The PDK used here is IHP SG13G2 with a modified .lib file: the timing, capacitance and power values were changed, while the .lef, .gds and wire RC files are unchanged. All results below are for the modified .lib, and differ from what the original PDK gives.

`src/rtl/fetch_if.sv`:
```
// Fetch-side bus bundle: the instruction-memory request path and the
// decoupled fetch-buffer output handshake toward decode.
//
//   imem_addr  fetch address          (master -> slave)
//   imem_req   fetch request          (master -> slave)
//   imem_data  instruction word       (slave  -> master, combinational)
//   out_valid  head entry valid       (master -> slave)
//   out_ready  decode accepts head    (slave  -> master)
//   out_pc     head entry PC          (master -> slave)
//   out_inst   head entry instruction (master -> slave)
interface fetch_if #(
    parameter int XLEN = 32
);
    logic [XLEN-1:0] imem_addr;
    logic            imem_req;
    logic [31:0]     imem_data;
    logic            out_valid;
    logic            out_ready;
    logic [XLEN-1:0] out_pc;
    logic [31:0]     out_inst;

    modport master (
        output imem_addr, imem_req, out_valid, out_pc, out_inst,
        input  imem_data, out_ready
    );

    modport slave (
        input  imem_addr, imem_req, out_valid, out_pc, out_inst,
        output imem_data, out_ready
    );
endinterface

```
`src/rtl/fetch_unit.sv`:
```
// Instruction fetch unit: sequential PC generation feeding a small FIFO
// fetch buffer that decode drains through a valid/ready handshake.
// Redirect flushes the buffer and restarts fetch; halt_req stops new fetches
// while the buffer keeps draining.
//
// Ports:
//   clock        sole clock, rising edge
//   reset        synchronous, active-low
//   bus          fetch_if.master (imem request path + decode handshake)
//   redirect     flush and restart fetch at redirect_pc
//   redirect_pc  restart address (low two bits dropped)
//   halt_req     stop issuing fetches
//   count        buffer occupancy
//   misaligned   sticky: a redirect_pc with nonzero bits [1:0] was seen
//
// Optional build macro FETCH_JAL_PREDECODE_EN: when defined, a fetched JAL
// steers the next fetch to its target instead of PC+4.
//
// state  | meaning
// BOOT   | first cycle after reset, no fetch
// RUN    | fetching whenever the buffer has room
// HALTED | no fetch; buffer drains; leaves only on redirect
module fetch_unit #(
    parameter int              XLEN     = 32,
    parameter int              DEPTH    = 4,
    parameter logic [XLEN-1:0] RESET_PC = 32'h0100_0000
) (
    input  logic                   clock,
    input  logic                   reset,
    fetch_if.master                bus,
    input  logic                   redirect,
    input  logic [XLEN-1:0]        redirect_pc,
    input  logic                   halt_req,
    output logic [$clog2(DEPTH):0] count,
    output logic                   misaligned
);
    localparam int            PW   = $clog2(DEPTH);
    localparam logic [PW:0]   FULL = (PW+1)'(DEPTH);

    typedef enum logic [1:0] {BOOT, RUN, HALTED} state_t;

    state_t          state, state_nxt;
    logic [XLEN-1:0] pc, pc_nxt, pc_seq;
    logic [XLEN-1:0] buf_pc   [DEPTH];
    logic [31:0]     buf_inst [DEPTH];
    logic [PW-1:0]   wr_ptr, rd_ptr;
    logic            push, pop;

    // Head fields come straight out of buffer storage, never from imem_data.
    assign bus.out_valid = (count != '0);
    assign bus.out_pc    = buf_pc[rd_ptr];
    assign bus.out_inst  = buf_inst[rd_ptr];

    // A redirect cycle neither pops nor pushes. A pop frees a slot in the
    // same cycle, so a full buffer can still fetch while decode drains.
    assign pop          = bus.out_valid && bus.out_ready && !redirect;
    assign push         = reset && (state == RUN) && !redirect && ((count < FULL) || pop);
    assign bus.imem_req = push;
    assign bus.imem_addr = pc;

`ifdef FETCH_JAL_PREDECODE_EN
    logic [20:0] j_imm;
    assign j_imm  = {bus.imem_data[31], bus.imem_data[19:12], bus.imem_data[20],
                     bus.imem_data[30:21], 1'b0};
    assign pc_seq = (bus.imem_data[6:0] == 7'b1101111)
                  ? pc + {{(XLEN-21){j_imm[20]}}, j_imm}
                  : pc + XLEN'(4);
`else
    assign pc_seq = pc + XLEN'(4);
`endif

    always_comb begin
        state_nxt = state;
        pc_nxt    = pc;
        case (state)
            BOOT:    state_nxt = RUN;
            RUN:     if (halt_req && !redirect) state_nxt = HALTED;
            HALTED:  if (redirect) state_nxt = RUN;
            default: state_nxt = BOOT;
        endcase
        if (redirect)
            pc_nxt = {redirect_pc[XLEN-1:2], 2'b00};
        else if (push)
            pc_nxt = pc_seq;
    end

    always_ff @(posedge clock) begin
        if (!reset) begin
            state      <= BOOT;
            pc         <= RESET_PC;
            count      <= '0;
            wr_ptr     <= '0;
            rd_ptr     <= '0;
            misaligned <= 1'b0;
            for (int i = 0; i < DEPTH; i++) begin
                buf_pc[i]   <= '0;
                buf_inst[i] <= '0;
            end
        end else begin
            state <= state_nxt;
            pc    <= pc_nxt;
            if (redirect && (redirect_pc[1:0] != 2'b00))
                misaligned <= 1'b1;
            if (redirect) begin
                count  <= '0;
                wr_ptr <= '0;
                rd_ptr <= '0;
            end else begin
                if (push) begin
                    buf_pc[wr_ptr]   <= pc;
                    buf_inst[wr_ptr] <= bus.imem_data;
                    wr_ptr           <= wr_ptr + PW'(1);
                end
                if (pop)
                    rd_ptr <= rd_ptr + PW'(1);
                if (push && !pop)
                    count <= count + (PW+1)'(1);
                else if (pop && !push)
                    count <= count - (PW+1)'(1);
            end
        end
    end
endmodule

```
`src/flat_wrapper.sv`:
```
// flat-port wrapper written by rule: the top's interface ports become plain ports
module fetch_unit_flat 
#(
    parameter int              XLEN     = 32,
    parameter int              DEPTH    = 4,
    parameter logic [XLEN-1:0] RESET_PC = 32'h0100_0000
)
  (clock, reset, redirect, redirect_pc, halt_req, count, misaligned, bus_imem_addr, bus_imem_req, bus_out_valid, bus_out_pc, bus_out_inst, bus_imem_data, bus_out_ready);
  fetch_if #(.XLEN(XLEN)) bus_i ();
  input  logic clock;
  input  logic reset;
  input  logic redirect;
  input  logic [XLEN-1:0] redirect_pc;
  input  logic halt_req;
  output logic [$clog2(DEPTH):0] count;
  output logic misaligned;
  output wire logic [$bits(bus_i.imem_addr)-1:0] bus_imem_addr;
  output wire logic [$bits(bus_i.imem_req)-1:0] bus_imem_req;
  output wire logic [$bits(bus_i.out_valid)-1:0] bus_out_valid;
  output wire logic [$bits(bus_i.out_pc)-1:0] bus_out_pc;
  output wire logic [$bits(bus_i.out_inst)-1:0] bus_out_inst;
  input wire logic [$bits(bus_i.imem_data)-1:0] bus_imem_data;
  input wire logic [$bits(bus_i.out_ready)-1:0] bus_out_ready;
  assign bus_imem_addr = bus_i.imem_addr;
  assign bus_imem_req = bus_i.imem_req;
  assign bus_out_valid = bus_i.out_valid;
  assign bus_out_pc = bus_i.out_pc;
  assign bus_out_inst = bus_i.out_inst;
  assign bus_i.imem_data = bus_imem_data;
  assign bus_i.out_ready = bus_out_ready;
  fetch_unit #(.XLEN(XLEN), .DEPTH(DEPTH), .RESET_PC(RESET_PC)) u_core (.clock(clock), .reset(reset), .bus(bus_i), .redirect(redirect), .redirect_pc(redirect_pc), .halt_req(halt_req), .count(count), .misaligned(misaligned));
endmodule
```
`config.mk`:
```
export PLATFORM = ihp-sg13g2
export DESIGN_NAME = fetch_unit_flat
export DESIGN_NICKNAME = d
export VERILOG_FILES = /design/src/rtl/fetch_if.sv /design/src/rtl/fetch_unit.sv /design/src/flat_wrapper.sv
export SDC_FILE = /design/constraint.sdc
export NUM_CORES = 1
export LEC_CHECK = 0
export BUFFER_PORTS_ARGS = -buffer_cell sg13g2_buf_1
export CORE_UTILIZATION = 50
export CTS_CLUSTER_DIAMETER = 100
export DETAILED_ROUTE_END_ITERATION = 16
export GPL_TIMING_DRIVEN = 0
export LIB_FILES = /design/modified/sg13g2_stdcell_typ_1p20V_25C.lib
export PLACE_DENSITY = 0.82
export SETUP_SLACK_MARGIN = 0.05
export SLEW_MARGIN = 20
export SYNTH_ARGS = -nofsm -noshare
export SYNTH_HDL_FRONTEND = slang
export SYNTH_SLANG_ARGS = --single-unit
```
`constraint.sdc`:
```
create_clock -name clock -period 2.55 [get_ports clock]
set_input_delay 0.3825 -clock clock [delete_from_list [all_inputs] [get_ports clock]]
set_output_delay 0.3825 -clock clock [all_outputs]
set_load 0.05 [all_outputs]
```
`ihp-sg13g2_excerpts/config.mk`:
```
# Some lines of ihp-sg13g2/config.mk
# A value set with ?= is a default, which the design's own settings replace.
export DONT_USE_CELLS += \
sg13g2_lgcp_1 \
sg13g2_sighold \
sg13g2_slgcp_1 \
sg13g2_dfrbp_2
export CORE_MARGIN ?= 17.5
export PLACE_DENSITY ?= 0.65
export MIN_ROUTING_LAYER    ?= Metal2
export MAX_ROUTING_LAYER    ?= Metal5
```
`ihp-sg13g2_excerpts/tech.lef`:
```
# Some lines of ihp-sg13g2/lef/sg13g2_tech.lef
LAYER Metal1
  TYPE ROUTING ;
  DIRECTION HORIZONTAL ;
  PITCH 0.42 ;
  WIDTH 0.16 ;
END Metal1
LAYER Metal2
  TYPE ROUTING ;
  DIRECTION VERTICAL ;
  PITCH 0.48 ;
  WIDTH 0.20 ;
END Metal2
LAYER Metal3
  TYPE ROUTING ;
  DIRECTION HORIZONTAL ;
  PITCH 0.42 ;
  WIDTH 0.20 ;
END Metal3
LAYER Metal4
  TYPE ROUTING ;
  DIRECTION VERTICAL ;
  PITCH 0.48 ;
  WIDTH 0.20 ;
END Metal4
LAYER Metal5
  TYPE ROUTING ;
  DIRECTION HORIZONTAL ;
  PITCH 0.42 ;
  WIDTH 0.20 ;
END Metal5
# Some lines of ihp-sg13g2/lef/sg13g2_stdcell.lef
SITE CoreSite
  CLASS CORE ;
  SIZE 0.48 BY 3.78 ;
END CoreSite
```
`ihp-sg13g2_excerpts/setRC.tcl`:
```
# Some lines of ihp-sg13g2/setRC.tcl
# Resistance in kohm and capacitance in pF, per um of wire. Final timing uses extracted values instead.
set_layer_rc -layer Metal2 -resistance 2.53519E-03 -capacitance 1.69121E-04
set_layer_rc -layer Metal3 -resistance 1.54329E-03 -capacitance 1.82832E-04
set_layer_rc -layer Metal4 -resistance 6.31424E-04 -capacitance 1.66454E-04
set_layer_rc -layer Metal5 -resistance 6.84051E-04 -capacitance 8.57431E-05
set_wire_rc -signal -resistance 2.07259E-03 -capacitance 1.73072E-04
set_wire_rc -clock -resistance 2.48603E-03 -capacitance 1.44812E-04
```
`ihp-sg13g2_excerpts/modified/cells.lib`:
```
/* Modified .lib (not the original IHP SG13G2 values) */
/* Excerpt of the modified library that the flow read. Cells: for some kinds of gate, the type with
   the most instances after synthesis of run 1. Some cells of the worst setup path after synthesis
   of run 1 are included. Some of that path's arcs have their delay table, with only the index
   points near the path's slews and loads. Of an arc's conditions, only those that set its delay on
   the path are kept. Further tables are examples, with their first few index points only. Other
   cells, attributes and tables are omitted. */
/* /design/modified/sg13g2_stdcell_typ_1p20V_25C.lib (modified) */
library (sg13g2_stdcell_typ_1p20V_25C) {
  delay_model : table_lookup;
  capacitive_load_unit (1,pf);
  leakage_power_unit : "1pW";
  time_unit : "1ns";
  voltage_unit : "1V";
  nom_voltage : 1.2;
  power_lut_template (POWER_7x7ds1) {
    variable_1 : input_transition_time;
    variable_2 : total_output_net_capacitance;
  }
  lu_table_template (TIMING_DELAY_7x7ds1) {
    variable_1 : input_net_transition;
    variable_2 : total_output_net_capacitance;
  }
  power_lut_template (passive_POWER_7x1ds1) {
    variable_1 : input_transition_time;
  }
  cell (sg13g2_a21oi_1) {
    area : 9.072;
    cell_leakage_power : 116.767;
    pin (Y) {
      direction : "output";
      function : "!((A1*A2)+B1)";
      timing () {
        related_pin : "A1";
        timing_sense : negative_unate;
        timing_type : combinational;
        cell_rise (TIMING_DELAY_7x7ds1) {
          index_1 ("0.0186, 0.0966");
          index_2 ("0.001, 0.0234");
          values ( \
            "0.0455029, 0.173342", \
            "0.0704684, 0.204827" \
          );
        }
      }
    }
    pin (A1) {
      direction : "input";
      capacitance : 0.00298378;
    }
    pin (A2) {
      direction : "input";
      capacitance : 0.003019;
    }
    pin (B1) {
      direction : "input";
      capacitance : 0.00284951;
    }
  }
  cell (sg13g2_and2_1) {
    area : 9.072;
    cell_leakage_power : 125.225;
    pin (X) {
      direction : "output";
      function : "(A*B)";
      timing () {
        related_pin : "A";
        timing_sense : positive_unate;
        timing_type : combinational;
        cell_rise (TIMING_DELAY_7x7ds1) {
          index_1 ("0.0186, 0.0966");
          index_2 ("0.001, 0.0234");
          values ( \
            "0.0749162, 0.152643", \
            "0.111291, 0.190117" \
          );
        }
      }
    }
    pin (A) {
      direction : "input";
      capacitance : 0.00335618;
    }
    pin (B) {
      direction : "input";
      capacitance : 0.00334768;
    }
  }
  cell (sg13g2_buf_1) {
    area : 7.2576;
    cell_leakage_power : 118.039;
    pin (X) {
      direction : "output";
      function : "A";
      timing () {
        related_pin : "A";
        timing_sense : positive_unate;
        timing_type : combinational;
        cell_rise (TIMING_DELAY_7x7ds1) {
          index_1 ("0.0186, 0.0966, 0.174");
          index_2 ("0.001, 0.0234");
          values ( \
            "0.0437368, 0.101477", \
            "0.0730174, 0.131321", \
            "0.0913334, 0.150286" \
          );
        }
      }
    }
    pin (A) {
      direction : "input";
      capacitance : 0.00239919;
    }
  }
  cell (sg13g2_dfrbpq_1) {
    area : 48.9888;
    cell_leakage_power : 270.573;
    pin (Q) {
      direction : "output";
      function : "IQ";
      timing () {
        related_pin : "CLK";
        timing_sense : non_unate;
        timing_type : rising_edge;
        cell_rise (TIMING_DELAY_7x7ds1) {
          index_1 ("0.0186, 0.0966");
          index_2 ("0.0648, 0.108");
          values ( \
            "0.410825, 0.556666", \
            "0.457068, 0.603006" \
          );
        }
      }
    }
    pin (CLK) {
      direction : "input";
      capacitance : 0.00299125;
      internal_power () {
        rise_power (passive_POWER_7x1ds1) {
          index_1 ("0.0186, 0.0966, 0.174");
          values ( \
            "0.0195528, 0.0188691, 0.0189158" \
          );
        }
      }
    }
    pin (D) {
      direction : "input";
      capacitance : 0.00153319;
    }
    pin (RESET_B) {
      direction : "input";
      capacitance : 0.00549359;
    }
    ff (IQ,IQN) {
      clear : "RESET_B'";
      clocked_on : "CLK";
      next_state : "D";
    }
  }
  cell (sg13g2_inv_1) {
    area : 5.4432;
    cell_leakage_power : 69.3035;
    pin (Y) {
      direction : "output";
      function : "!(A)";
      timing () {
        related_pin : "A";
        timing_sense : negative_unate;
        timing_type : combinational;
        cell_rise (TIMING_DELAY_7x7ds1) {
          index_1 ("0.0186, 0.0966");
          index_2 ("0.001, 0.0234, 0.039");
          values ( \
            "0.027968, 0.11546, 0.174266", \
            "0.0541734, 0.173235, 0.234385" \
          );
        }
      }
    }
    pin (A) {
      direction : "input";
      capacitance : 0.00295347;
    }
  }
  cell (sg13g2_mux2_1) {
    area : 18.144;
    pin (X) {
      direction : "output";
      function : "(!S*A0)+(S*A1)";
      timing () {
        related_pin : "S";
        timing_sense : negative_unate;
        timing_type : combinational;
        when : "(A0 * !A1)";
        cell_fall (TIMING_DELAY_7x7ds1) {
          index_1 ("0.174, 0.3294");
          index_2 ("0.001, 0.0234");
          values ( \
            "0.287966, 0.386138", \
            "0.333435, 0.431747" \
          );
        }
      }
    }
    pin (A0) {
      direction : "input";
      capacitance : 0.00316983;
    }
    pin (A1) {
      direction : "input";
      capacitance : 0.00328846;
    }
    pin (S) {
      direction : "input";
      capacitance : 0.00575735;
    }
  }
  cell (sg13g2_mux4_1) {
    area : 38.1024;
    cell_leakage_power : 516.122;
    pin (X) {
      direction : "output";
      function : "(A0*(!S0*!S1))+(A1*(S0*!S1))+(A2*(!S0*S1))+(A3*(S0*S1))";
    }
    pin (A0) {
      direction : "input";
      capacitance : 0.00317194;
    }
    pin (A1) {
      direction : "input";
      capacitance : 0.0031461;
    }
    pin (A2) {
      direction : "input";
      capacitance : 0.0031704;
    }
    pin (A3) {
      direction : "input";
      capacitance : 0.0032408;
    }
    pin (S0) {
      direction : "input";
      capacitance : 0.00940361;
    }
    pin (S1) {
      direction : "input";
      capacitance : 0.00572058;
    }
  }
  cell (sg13g2_nand2_1) {
    area : 7.2576;
    cell_leakage_power : 92.62;
    pin (Y) {
      direction : "output";
      function : "!(A*B)";
      timing () {
        related_pin : "A";
        timing_sense : negative_unate;
        timing_type : combinational;
        cell_rise (TIMING_DELAY_7x7ds1) {
          index_1 ("0.0186, 0.0966, 0.174");
          index_2 ("0.001, 0.0234, 0.039");
          values ( \
            "0.0222636, 0.0851231, 0.127494", \
            "0.0428315, 0.126923, 0.170805", \
            "0.0530957, 0.160042, 0.209165" \
          );
        }
      }
      internal_power () {
        related_pin : "B";
        rise_power (POWER_7x7ds1) {
          index_1 ("0.0186, 0.0966");
          index_2 ("0.001, 0.0234, 0.039");
          values ( \
            "0.00308822, 0.0033218, 0.00328273", \
            "0.00284671, 0.00310629, 0.00311451" \
          );
        }
      }
    }
    pin (A) {
      direction : "input";
      capacitance : 0.00308795;
    }
    pin (B) {
      direction : "input";
      capacitance : 0.00318659;
    }
  }
  cell (sg13g2_nor2_1) {
    area : 7.2576;
    cell_leakage_power : 65.5096;
    pin (Y) {
      direction : "output";
      function : "!(A+B)";
      timing () {
        related_pin : "B";
        timing_sense : negative_unate;
        timing_type : combinational;
        cell_rise (TIMING_DELAY_7x7ds1) {
          index_1 ("0.0966, 0.174");
          index_2 ("0.001, 0.0234");
          values ( \
            "0.0693988, 0.241794", \
            "0.0841023, 0.281374" \
          );
        }
      }
    }
    pin (A) {
      direction : "input";
      capacitance : 0.00304068;
    }
    pin (B) {
      direction : "input";
      capacitance : 0.00291906;
    }
  }
  cell (sg13g2_o21ai_1) {
    area : 9.072;
    cell_leakage_power : 86.1152;
    pin (Y) {
      direction : "output";
      function : "!((A1+A2)*B1)";
      timing () {
        related_pin : "A1";
        timing_sense : negative_unate;
        timing_type : combinational;
        cell_rise (TIMING_DELAY_7x7ds1) {
          index_1 ("0.0186, 0.0966");
          index_2 ("0.001, 0.0234");
          values ( \
            "0.0561469, 0.187847", \
            "0.0800926, 0.215067" \
          );
        }
      }
      internal_power () {
        related_pin : "B1";
        rise_power (POWER_7x7ds1) {
          index_1 ("0.0186, 0.0966, 0.174");
          index_2 ("0.001, 0.0234, 0.039");
          values ( \
            "0.0024166, 0.00314943, 0.00313855", \
            "0.00219775, 0.00281263, 0.00286824", \
            "0.00240933, 0.00260621, 0.00280078" \
          );
        }
      }
    }
    pin (A1) {
      direction : "input";
      capacitance : 0.00397843;
    }
    pin (A2) {
      direction : "input";
      capacitance : 0.00394191;
    }
    pin (B1) {
      direction : "input";
      capacitance : 0.00378736;
    }
  }
  cell (sg13g2_or2_1) {
    area : 9.072;
    cell_leakage_power : 97.6607;
    pin (X) {
      direction : "output";
      function : "(A+B)";
    }
    pin (A) {
      direction : "input";
      capacitance : 0.00320937;
    }
    pin (B) {
      direction : "input";
      capacitance : 0.00298626;
    }
  }
  cell (sg13g2_or3_1) {
    area : 12.7008;
    pin (X) {
      direction : "output";
      function : "(A+B+C)";
      timing () {
        related_pin : "B";
        timing_sense : positive_unate;
        timing_type : combinational;
        cell_rise (TIMING_DELAY_7x7ds1) {
          index_1 ("0.3294, 0.6408");
          index_2 ("0.039, 0.0648");
          values ( \
            "0.362088, 0.454769", \
            "0.43793, 0.530304" \
          );
        }
      }
    }
    pin (A) {
      direction : "input";
      capacitance : 0.0033725;
    }
    pin (B) {
      direction : "input";
      capacitance : 0.00328592;
    }
    pin (C) {
      direction : "input";
      capacitance : 0.003124;
    }
  }
  cell (sg13g2_tiehi) {
    area : 7.2576;
    cell_leakage_power : 36.001;
    pin (L_HI) {
      direction : "output";
      function : "1";
    }
  }
  cell (sg13g2_xnor2_1) {
    area : 14.5152;
    cell_leakage_power : 111.017;
    pin (Y) {
      direction : "output";
      function : "!(A^B)";
      timing () {
        related_pin : "B";
        timing_sense : positive_unate;
        timing_type : combinational;
        when : "A";
        cell_fall (TIMING_DELAY_7x7ds1) {
          index_1 ("0.0186, 0.0966");
          index_2 ("0.001, 0.0234");
          values ( \
            "0.105032, 0.238257", \
            "0.151779, 0.288527" \
          );
        }
      }
    }
    pin (A) {
      direction : "input";
      capacitance : 0.00680237;
    }
    pin (B) {
      direction : "input";
      capacitance : 0.00615686;
    }
  }
}
```
# results with the modified .lib
The excerpt's cells in the synthesized netlist of run 1
{ "synth_cell_usage": {"columns": ["cell", "count", "total_area_um2"], "rows": [
  ["nand2_1", 514, 3730.4],
  ["dfrbpq_1", 290, 14206.8],
  ["o21ai_1", 266, 2413.2],
  ["buf_1", 94, 682.2],
  ["mux4_1", 62, 2362.3],
  ["a21oi_1", 29, 263.1],
  ["nor2_1", 19, 137.9],
  ["inv_1", 14, 76.2],
  ["mux2_1", 10, 181.4],
  ["and2_1", 8, 72.6],
  ["xnor2_1", 6, 87.1],
  ["or2_1", 5, 45.4],
  ["or3_1", 2, 25.4],
  ["tiehi", 1, 7.3],
  ["other types (23)", 176, 1939.0],
  ["total", 1496, 26230.2]
]} }

Cell delays on the worst setup path before layout of run 1
Ideal clock, no wire load.
{ "synth_launch": {"path_type": "register -> register", "launch_clock_arrival_ns": 0.0000} }
{ "synth_path_arcs": {"columns": ["cell", "pins", "edges", "input_slew_ns", "fanout", "output_load_pF", "cell_delay_ns", "t_out_ns"], "rows": [
  ["dfrbpq_1", "CLK -> Q", "rise -> rise", 0.0000, 6, 0.0696, 0.4160, 0.4160],
  ["or3_1", "B -> X", "rise -> rise", 0.3517, 2, 0.0523, 0.4153, 0.8313],
  ["nor2b_1", "B_N -> Y", "rise -> rise", 0.2866, 4, 0.0186, 0.3015, 1.1328],
  ["mux2_1", "S -> X", "rise -> fall", 0.2067, 1, 0.0061, 0.3200, 1.4528],
  ["xnor2_1", "B -> Y", "fall -> fall", 0.0669, 1, 0.0028, 0.1451, 1.5980],
  ["nor2_1", "B -> Y", "fall -> rise", 0.1073, 1, 0.0015, 0.0755, 1.6735]
]} }
{ "synth_capture": {"arrival_time_ns": 1.6735, "required_time_ns": 2.3934, "slack_ns": 0.7199} }

# results with the modified .lib
==> results of run 1 <==
[cells in the mapped netlist, types with 2 or more instances]
master,n,share of area
buf_16,2,0.0035
or3_1,2,0.00097
and4_1,6,0.0033
nand3_1,13,0.0045
a221oi_1,5,0.0028
mux4_1,62,0.090
nand4_1,15,0.0062
buf_8,2,0.0018
a21oi_1,29,0.010
mux2_1,10,0.0069
nor4_1,10,0.0042
o21ai_1,266,0.092
inv_1,14,0.0029
nand2b_1,14,0.0048
buf_1,94,0.026
nor2b_1,14,0.0048
a21o_1,4,0.0019
or2_1,5,0.0017
a22oi_1,16,0.0066
buf_2,44,0.015
and2_1,8,0.0028
nand3b_1,4,0.0019
nor3_1,12,0.0042
buf_4,7,0.0039
dfrbpq_1,290,0.54
nand2_1,514,0.14
nor2_1,19,0.0053
xnor2_1,6,0.0033
[power by group through the flow]
| stage | combinational, mW | clock [mW] | sequential, mW |
|---|---|---|---|
| floorplan | 0.413 | 0 | 11.3 |
| global placement | 0.660 | 0 | 11.3 |
| detailed placement | 0.720 | 0 | 11.3 |
| CTS | 0.724 | 5.13 | 11.2 |
| global route | 0.792 | 5.29 | 11.2 |
| finish | 0.742 | 5.15 | 11.2 |
[cell families (layout without fill, tap and decap cells)]
group | Yosys count | after routing
XOR/XNOR | 7 | 7
multiplexers | 72 | 72
buffers and inverters | 163 | 504
AND/OR/NAND/NOR | 642 | 642
other | 2 | 294
flip-flops | 290 | 290
AO/OA/AOI/OAI | 320 | 320
[metal layers]
| metal | vias to the layer above | share of wire | track usage | wire [um] |
|---|---|---|---|---|
| Metal1 | 6343 | - | - | - |
| Metal2 | 6112 | 0.50 | 0.319 | 34400 |
| Metal3 | 650 | 0.42 | 0.192 | 29000 |
| Metal4 | 22 | 0.070 | 0.0106 | 4810 |
| Metal5 | - | 0.0029 | 0.000897 | 198 |
[per-stage QoR]
step	std cells	total power [mW]
6_report	2129	17.1
5_1_grt	2129	17.3
4_1_cts	2126	17.0
3_5_place_dp	2076	12.0
3_3_place_gp	1952	11.9
2_1_floorplan	1788	11.7
[state kept, by name, summed over array words and instances, names as in the netlist, named ones only]
name and cells:
u_core.buf_inst 128, u_core.buf_pc 120, u_core.bus.imem_addr 30, u_core.count 3, u_core.misaligned 1, u_core.rd_ptr 2
u_core.state 2, u_core.wr_ptr 2
[area by class of cell]
type,instances,area [um^2],share of cell area
inverter,14,76.2,0.00234
buffer,149,1320,0.0406
timing repair buffer,291,2120,0.0652
sequential,290,14200,0.437
clock buffer,50,2070,0.0637
multi-input combinational,1041,10600,0.326
tie,294,2130,0.0656
[worst paths after layout]
| kind | startpoint | to | slack (ns) | cells past startpoint |
|---|---|---|---|---|
| hold / removal | bus_imem_data[28] | u_core.buf_inst[1][28] | 0.30 | 3 |
| setup reg to reg | u_core.state[0] | u_core.bus.imem_addr[23] | 0.39 | 12 |
| setup / recovery | reset | bus_imem_req | 0.15 | 12 |
| hold reg to reg | u_core.buf_inst[3][21] | u_core.buf_inst[3][21] | 0.33 | 2 |
[worst max-delay path, stage by stage]
cell and delay, ns:
buf_4 0.06, buf_1 0.14, nor2b_2 0.22, nand3_1 0.09
buf_2 0.10, inv_1 0.13, buf_2 0.11, buf_1 0.16
buf_2 0.14, buf_2 0.16, buf_2 0.13, buf_1 0.19
[repair_timing]
item | 4_1_cts | 5_1_grt
setup buffers | 0 | 3
hold buffers | 0 | 0
endpoints found under the hold margin | 0 | 0
gates cloned | 0 | 0
endpoints found under the setup margin | 1 | 12
resized for setup | 1 | 4
==> summary.txt, run 1 <==
Floorplan
  – Core ar.: 51800 um^2
  – Die boundary height: 264 um
  – Die area: 69700 um^2
  – Effective utilization at floorplan: 0.506
  – Number of well taps: 0
  – Boundary Pins: 171
  – # rows: 60
  – Width of the chip: 264 um

STA
  – Rel. slew slack: 0.763
  – Transition time at the pin with the least slew margin: 0.594 ns
  – Least setup slack across all paths after layout: 0.146 ns
  – Time the final worst path needs with I/O delays and setup: 2.40 ns
  – Count of final hold-check violations: 0
  – Clock tree skew after final layout: 0.00721 ns
  – Total setup violations reported at the end of the flow: 0
  – Number of max-fanout violations in the final report: 0
  – Setup TNS: 0 ns
  – Tightest hold margin: 0.302 ns
  – Slew Limit Fails: 0
  – Post-route fraction of the period consumed by the critical path: 0.943
  – Highest Clock Rate: 416 MHz
  – Unrepaired setup endpoints after global routing: true

Logic synthesis
  – Share of the synthesized area in compound gates (AO/OA/AOI/OAI): 0.113
  – Share of synthesized area spent on multiplexers: 0.0970
  – Share of the synthesized netlist area taken by xor and xnor gates: 0.00387
  – Top flip-flop cell by instance count after synthesis: dfrbpq_1
  – Number of register bits inferred by synthesis: 290
  – Number of warnings printed during yosys synthesis: 1
  – Main combinational cell family by area after synthesis: simple AND/OR/NAND/NOR gates
  – Netlist area before placement: 26200 um^2
  – Synthesized area per cell: 17.5 um^2
  – Sequential-to-total area share from yosys stat: 0.542
  – Mapped Cells: 1496
  – Netlist cell types: 37
  – Simple-gate share of the synthesized area: 0.190

Placed design
  – Post-detail-place hpwl: 52500 um
  – Instance area at placement: 30400 um^2
  – Number of buffer cells added on primary ports: 164
  – Setup Slack @ Placement: -0.0432 ns
  – Final RePlAce weighted congestion: 0.533

Detailed routing
  – First-pass iteration count of the detailed router: 5
  – Final routed DRC violation total: 0
  – Aggregate routed wire length: 68500 um
  – Vias/cell: 6.17
  – ANT nets after route: 0
  – Detail-routed net length per standard cell: 32.2 um
  – Number of violations reported at the end of detailed-routing iteration 0: 1100
  – Via count: 13100

Setup path
  – Nature of the critical path endpoint: output pin
  – Required time at the endpoint of the critical path: 2.17 ns
  – Critical path startpoint category: input port
  – Type of the worst setup path: input port to output pin
  – Critical path fanouts, max: 8
  – Data arrival time of the critical path: 2.02 ns

Power
  – Sequential fraction of design power: 0.655
  – Switching power share of the total: 0.118
  – Peak supply drop: 7.05 mV
  – Total power divided by cell area: 524 nW/um^2
  – Leak Pwr: 941 nW
  – Power spent charging and discharging nets: 2.01 mW
  – Cell Int Power: 15.1 mW
  – Clk pwr share: 0.302
  – Logic pwr share: 0.043

CTS
  – Clock transition time at the flip-flop clock pins of the worst setup and hold paths: 0.02 ns
  – Clock root buffer: buf_8
  – Max H-tree Level: 3
  – Clock sinks: 290
  – Number of CTS-inserted buffers: 46
  – Clock Latency Late Sink: 0.27 ns
  – TritonCTS clock tree: built
  – Max clock buf depth: 3

Cells and area
  – Fraction of final layout cells with drive strength greater than 1: 0.0540
  – Core occupancy in the finished layout: 0.628
  – Most used cells in the layout excluding fill and tap cells: nand2_1 (514), buf_1 (380), dfrbpq_1 (290), tiehi (290), o21ai_1 (266)
  – Area Growth Syn to Fin: 24.1%
  – Post-route cell area: 32500 um^2
  – Most frequent standard cell in the layout excluding fill and tap cells: nand2_1
  – Total number of nets in the final design: 2196
  – Number of filler instances in the final layout: 2526
  – ANT cells: 0

Outcome
  – Run status: finished clean

Global route
  – Vias in the first global route: 13100
  – Maximum number of pins on one net before global-route repair: 9
  – Overall overflow remaining after global route: 0
  – Initial antenna violation count: 0
  – Aggregate global-route resource usage: 0.127
  – Wire length of the first global-routing pass: 102000 um

Run
  – Max-capacitance violation count: 0

Hold path
  – Path type of the worst min-delay path: input port to register
Power figures use the tool's default switching activity.
==> run 2: changes to the inputs <==
--- a/config.mk
+++ b/config.mk
@@ -11,6 +11,7 @@
 export DETAILED_ROUTE_END_ITERATION = 16
 export GPL_TIMING_DRIVEN = 0
 export LIB_FILES = /design/modified/sg13g2_stdcell_typ_1p20V_25C.lib
+export MAX_ROUTING_LAYER = Metal4
 export PLACE_DENSITY = 0.82
 export SETUP_SLACK_MARGIN = 0.05
 export SLEW_MARGIN = 20
# results with the modified .lib
==> summary.txt, run 2 (synthesis results as in run 1) <==
Outcome
  – Run status: finished clean

Placed design
  – Number of buffer cells added on primary ports: 164
  – Instance area at placement: 30400 um^2
  – Post-detail-place hpwl: 52500 um
  – Final RePlAce weighted congestion: 0.667
  – Setup Slack @ Placement: -0.0432 ns
  – Total placed cells including tap cells: 2076

Global route
  – Wire length of the first global-routing pass: 102000 um
  – Overall overflow remaining after global route: 0
  – Global routing usage on Metal4: 0.00972
  – Global routing Metal3 resource utilization: 0.192
  – Initial antenna violation count: 0
  – Maximum number of pins on one net before global-route repair: 9
  – Busiest layer in global routing: Metal2
  – Metal2 capacity usage during global routing: 0.320
  – Aggregate global-route resource usage: 0.176
  – Vias in the first global route: 13200

Setup path
  – Type of the worst setup path: register to output pin
  – Critical path fanouts, max: 8
  – Critical path startpoint category: register
  – Capturing point of the worst reg2reg path: u_core.bus.imem_addr[23]
  – Required time at the endpoint of the critical path: 2.17 ns
  – Reg2reg path depth: 12
  – Register-to-register setup slack: 0.39 ns
  – Nature of the critical path endpoint: output pin
  – Data arrival time of the critical path: 2.02 ns
  – Launching point of the worst reg2reg path: u_core.state[0]

Cells and area
  – Fraction of final layout cells with drive strength greater than 1: 0.0540
  – Area Growth Syn to Fin: 24.1%
  – Flip-flop count of the largest register, all copies and words added: 128
  – Reg with most FFs: u_core.buf_inst
  – Most used cells in the layout excluding fill and tap cells: nand2_1 (514), buf_1 (380), dfrbpq_1 (290), tiehi (290), o21ai_1 (266)
  – Most frequent standard cell in the layout excluding fill and tap cells: nand2_1
  – Count of placed standard cells in the final layout, fillers left out: 2129
  – ANT cells: 0
  – Core occupancy in the finished layout: 0.628
  – Total number of nets in the final design: 2196
  – Number of filler instances in the final layout: 2526
  – Post-route cell area: 32500 um^2

CTS
  – Number of CTS-inserted buffers: 46
  – TritonCTS clock tree: built
  – Max clock buf depth: 3
  – Clock transition time at the flip-flop clock pins of the worst setup and hold paths: 0.02 ns
  – Clock root buffer: buf_8
  – Cts hold-fix bufs: 0
  – Clock Latency Late Sink: 0.27 ns
  – Max H-tree Level: 3
  – Clock sinks: 290

Detailed routing
  – ANT nets after route: 0
  – Via count: 13100
  – Metal2 wire length: 34500 um
  – Number of violations reported at the end of detailed-routing iteration 0: 1201
  – Metal3 WL: 29300 um
  – First-pass iteration count of the detailed router: 5
  – Vias/cell: 6.16
  – Final routed DRC violation total: 0
  – Detail-routed net length per standard cell: 32.2 um
  – Metal4 routed wirelength: 4670 um
  – Aggregate routed wire length: 68500 um

Power
  – Total power divided by cell area: 524 nW/um^2
  – Peak supply drop: 7.05 mV
  – Leak Pwr: 941 nW
  – Post-route total power: 17.1 mW

Floorplan
  – Die boundary height: 264 um
  – Effective utilization at floorplan: 0.506
  – Core ar.: 51800 um^2
  – Boundary Pins: 171
  – Number of well taps: 0
  – # rows: 60
  – Die area: 69700 um^2
  – Width of the chip: 264 um

STA
  – Rel. slew slack: 0.776
  – Slew Limit Fails: 0
  – Time the final worst path needs with I/O delays and setup: 2.40 ns
  – Number of max-fanout violations in the final report: 0
  – Least setup slack across all paths after layout: 0.146 ns
  – Clock tree skew after final layout: 0.00528 ns
  – Highest Clock Rate: 416 MHz
  – Total setup violations reported at the end of the flow: 0
  – Setup TNS: 0 ns
  – Transition time at the pin with the least slew margin: 0.561 ns
  – Tightest hold margin: 0.303 ns
  – Count of final hold-check violations: 0
  – Post-route fraction of the period consumed by the critical path: 0.943
  – Unrepaired setup endpoints after global routing: true

Run
  – Max-capacitance violation count: 0

Hold path
  – Hold Path Cell Cnt: 3
  – Hold path startpoint: bus_imem_data[30]
  – Path type of the worst min-delay path: input port to register
  – Worst hold endpoint: u_core.buf_inst[0][30]
==> run 2: cell counts in the layout (fill, tap and decap cells not counted) <==
Identical to the previous run, type by type.
==> run 2: metal layers <==
metal / up-vias / part of all wire
Metal1: 6347 / -
Metal2: 6142 / 0.50
Metal3: 617 / 0.43
Metal4: 0 / 0.068
Metal5: - / 0
==> run 2: repair_timing <==
item,4_1_cts,5_1_grt
gates resized for setup,1,4
endpoints found under the setup margin,1,13
setup buffers,0,3
==> run 2: where the power goes <==
group	switching [mW]	internal, mW
Clock	1.46	3.68
Combinational	0.497	0.245
Sequential	0.0413	11.1
==> run 2: area by class of cell <==
type / count / area, um^2 / share of cell area
Inverter: 14 / 76.2 / 0.00234
Timing Repair Buffer: 291 / 2120 / 0.0652
Multi-Input combinational cell: 1041 / 10600 / 0.326
Tie cell: 294 / 2130 / 0.0656
Clock buffer: 50 / 2070 / 0.0637
Sequential cell: 290 / 14200 / 0.437
Buffer: 149 / 1320 / 0.0406
==> run 2: worst max path at each step <==
stage	to	slack, ns	start	depth (start not counted)
floorplan	u_core.count[0]	0.72	u_core.count[0]	5
global placement	bus_imem_req	0.37	redirect	9
detailed placement	u_core.bus.imem_addr[23]	-0.04	reset	14
CTS	bus_out_pc[28]	0.07	register	5
global route	bus_imem_req	0.005	u_core.state[0]	10
finish	bus_out_inst[26]	0.15	register	5
==> run 2: critical path: stages, from the launching register on <==
cell      delay, ns
dfrbpq_1       0.20
buf_1          0.27
buf_1          0.23
buf_1          0.37
mux4_1         0.50
buf_1          0.18
==> run 3: changes to the inputs <==
--- a/config.mk
+++ b/config.mk
@@ -12,7 +12,7 @@
 export GPL_TIMING_DRIVEN = 0
 export LIB_FILES = /design/modified/sg13g2_stdcell_typ_1p20V_25C.lib
 export MAX_ROUTING_LAYER = Metal4
-export PLACE_DENSITY = 0.82
+export PLACE_DENSITY_LB_ADDON = 0.05
 export SETUP_SLACK_MARGIN = 0.05
 export SLEW_MARGIN = 20
 export SYNTH_ARGS = -nofsm -noshare
# results with the modified .lib
==> summary.txt, run 3 (synthesis results as in run 1) <==
Detailed routing
  – Vias/cell: 6.02
  – First-pass iteration count of the detailed router: 5
  – Detail-routed net length per standard cell: 31.9 um
  – ANT nets after route: 0
  – Metal3 WL: 30000 um
  – Number of violations reported at the end of detailed-routing iteration 0: 871
  – Final routed DRC violation total: 0
  – Via count: 12800
  – Aggregate routed wire length: 67900 um
  – Metal4 routed wirelength: 3260 um
  – Metal2 wire length: 34600 um

Global route
  – Maximum number of pins on one net before global-route repair: 9
  – Wire length of the first global-routing pass: 100000 um
  – Initial antenna violation count: 0
  – Vias in the first global route: 13000
  – Aggregate global-route resource usage: 0.175
  – Overall overflow remaining after global route: 0

Placed design
  – Setup Slack @ Placement: -0.298 ns
  – Number of buffer cells added on primary ports: 164
  – Final RePlAce weighted congestion: 0.661
  – Post-detail-place hpwl: 52000 um

STA
  – Number of max-fanout violations in the final report: 0
  – Highest Clock Rate: 404 MHz
  – Clock tree skew after final layout: 0.00967 ns
  – Unrepaired setup endpoints after global routing: true
  – Rel. slew slack: 0.763
  – Least setup slack across all paths after layout: 0.0735 ns
  – Transition time at the pin with the least slew margin: 0.593 ns
  – Time the final worst path needs with I/O delays and setup: 2.48 ns
  – Tightest hold margin: 0.302 ns
  – Count of final hold-check violations: 0
  – Post-route fraction of the period consumed by the critical path: 0.971
  – Setup TNS: 0 ns
  – Total setup violations reported at the end of the flow: 0
  – Slew Limit Fails: 0

Power
  – Total power divided by cell area: 524 nW/um^2
  – Peak supply drop: 28.7 mV
  – Leak Pwr: 923 nW

Setup path
  – Launching point of the worst reg2reg path: u_core.state[0]
  – Capturing point of the worst reg2reg path: u_core.bus.imem_addr[5]
  – Type of the worst setup path: input port to output pin
  – Critical path fanouts, max: 8
  – Nature of the critical path endpoint: output pin
  – Reg2reg path depth: 12
  – Critical path startpoint category: input port
  – Required time at the endpoint of the critical path: 2.17 ns
  – Register-to-register setup slack: 0.34 ns
  – Data arrival time of the critical path: 2.09 ns

CTS
  – Clock root buffer: buf_8
  – Clock sinks: 290
  – TritonCTS clock tree: built
  – Clock Latency Late Sink: 0.28 ns
  – Clock transition time at the flip-flop clock pins of the worst setup and hold paths: 0.02 ns
  – Max H-tree Level: 3
  – Cts hold-fix bufs: 0
  – Max clock buf depth: 3
  – Number of CTS-inserted buffers: 46

Outcome
  – Run status: finished clean

Floorplan
  – Die boundary height: 264 um
  – Width of the chip: 264 um
  – Die area: 69700 um^2
  – Boundary Pins: 171
  – Core ar.: 51800 um^2
  – Number of well taps: 0
  – Effective utilization at floorplan: 0.506
  – # rows: 60

Cells and area
  – Area Growth Syn to Fin: 24.1%
  – Fraction of final layout cells with drive strength greater than 1: 0.0569
  – Total number of nets in the final design: 2194
  – Most used cells in the layout excluding fill and tap cells: nand2_1 (514), buf_1 (373), dfrbpq_1 (290), tiehi (290), o21ai_1 (266)
  – Reg with most FFs: u_core.buf_inst
  – Flip-flop count of the largest register, all copies and words added: 128
  – Core occupancy in the finished layout: 0.628
  – Most frequent standard cell in the layout excluding fill and tap cells: nand2_1
  – ANT cells: 0

Hold path
  – Worst hold endpoint: u_core.buf_inst[0][2]
  – Hold Path Cell Cnt: 3
  – Hold path startpoint: bus_imem_data[2]
  – Path type of the worst min-delay path: input port to register

Run
  – Max-capacitance violation count: 0
==> run 3: cell count changes in the layout (fill, tap and decap cells not counted), sizes merged <==
cell / before / now
buf: 490 / 488
==> run 3: area by class of cell <==
cell class	instances	area, um^2
plain buffers	149	1320
clock buffers	50	2070
fillers	2678	19300
inverters	14	76.2
multi-input cells	1041	10600
flip-flops and latches	290	14200
tie cells	294	2130
repair buffers	289	2120
==> run 3: where the power goes <==
| part | internal [mW] | switching (mW) |
|---|---|---|
| Sequential | 11.1 | 0.0415 |
| Clock | 3.68 | 1.45 |
| Combinational | 0.246 | 0.493 |
| Total | 15.1 | 1.99 |
==> run 3: critical path: stages <==
cell     delay [ns]
buf_2          0.09
buf_1          0.20
nor2b_2        0.15
nand3_1        0.09
buf_2          0.11
inv_1          0.16
buf_2          0.12
buf_2          0.12
buf_2          0.11
buf_2          0.15
buf_2          0.11
buf_2          0.13
buf_2          0.16
==> run 3: how the worst max path moves through the flow <==
stage | start | to | slack, ns
global route | redirect | bus_imem_req | 0.009
finish | redirect | bus_imem_req | 0.07
detailed placement | reset | bus_imem_req | -0.30
global placement | redirect | bus_imem_req | 0.31
CTS | register | bus_out_pc[28] | 0.09
floorplan | u_core.count[0] | u_core.count[0] | 0.72
==> run 3: per-stage QoR <==
step	instance area (um^2)	power, mW	cells
2_1_floorplan	28400	11.7	1788
3_3_place_gp	29500	11.9	1952
3_5_place_dp	30400	12.0	2076
4_1_cts	32500	17.0	2127
5_1_grt	32500	17.3	2127
6_report	32500	17.1	2127
==> run 3: layer usage <==
layer	track usage	up-vias	share of wire
Metal5	-	-	0
Metal3	0.202	418	0.44
Metal1	-	6339	-
Metal2	0.313	6038	0.51
Metal4	0.00433	0	0.048
==> run 3: timing repair <==
item / CTS / global route
setup buffers: 1 / 0
resized for setup: 5 / 6
setup endpoints to repair: 5 / 14
hold endpoints to repair: 0 / 0
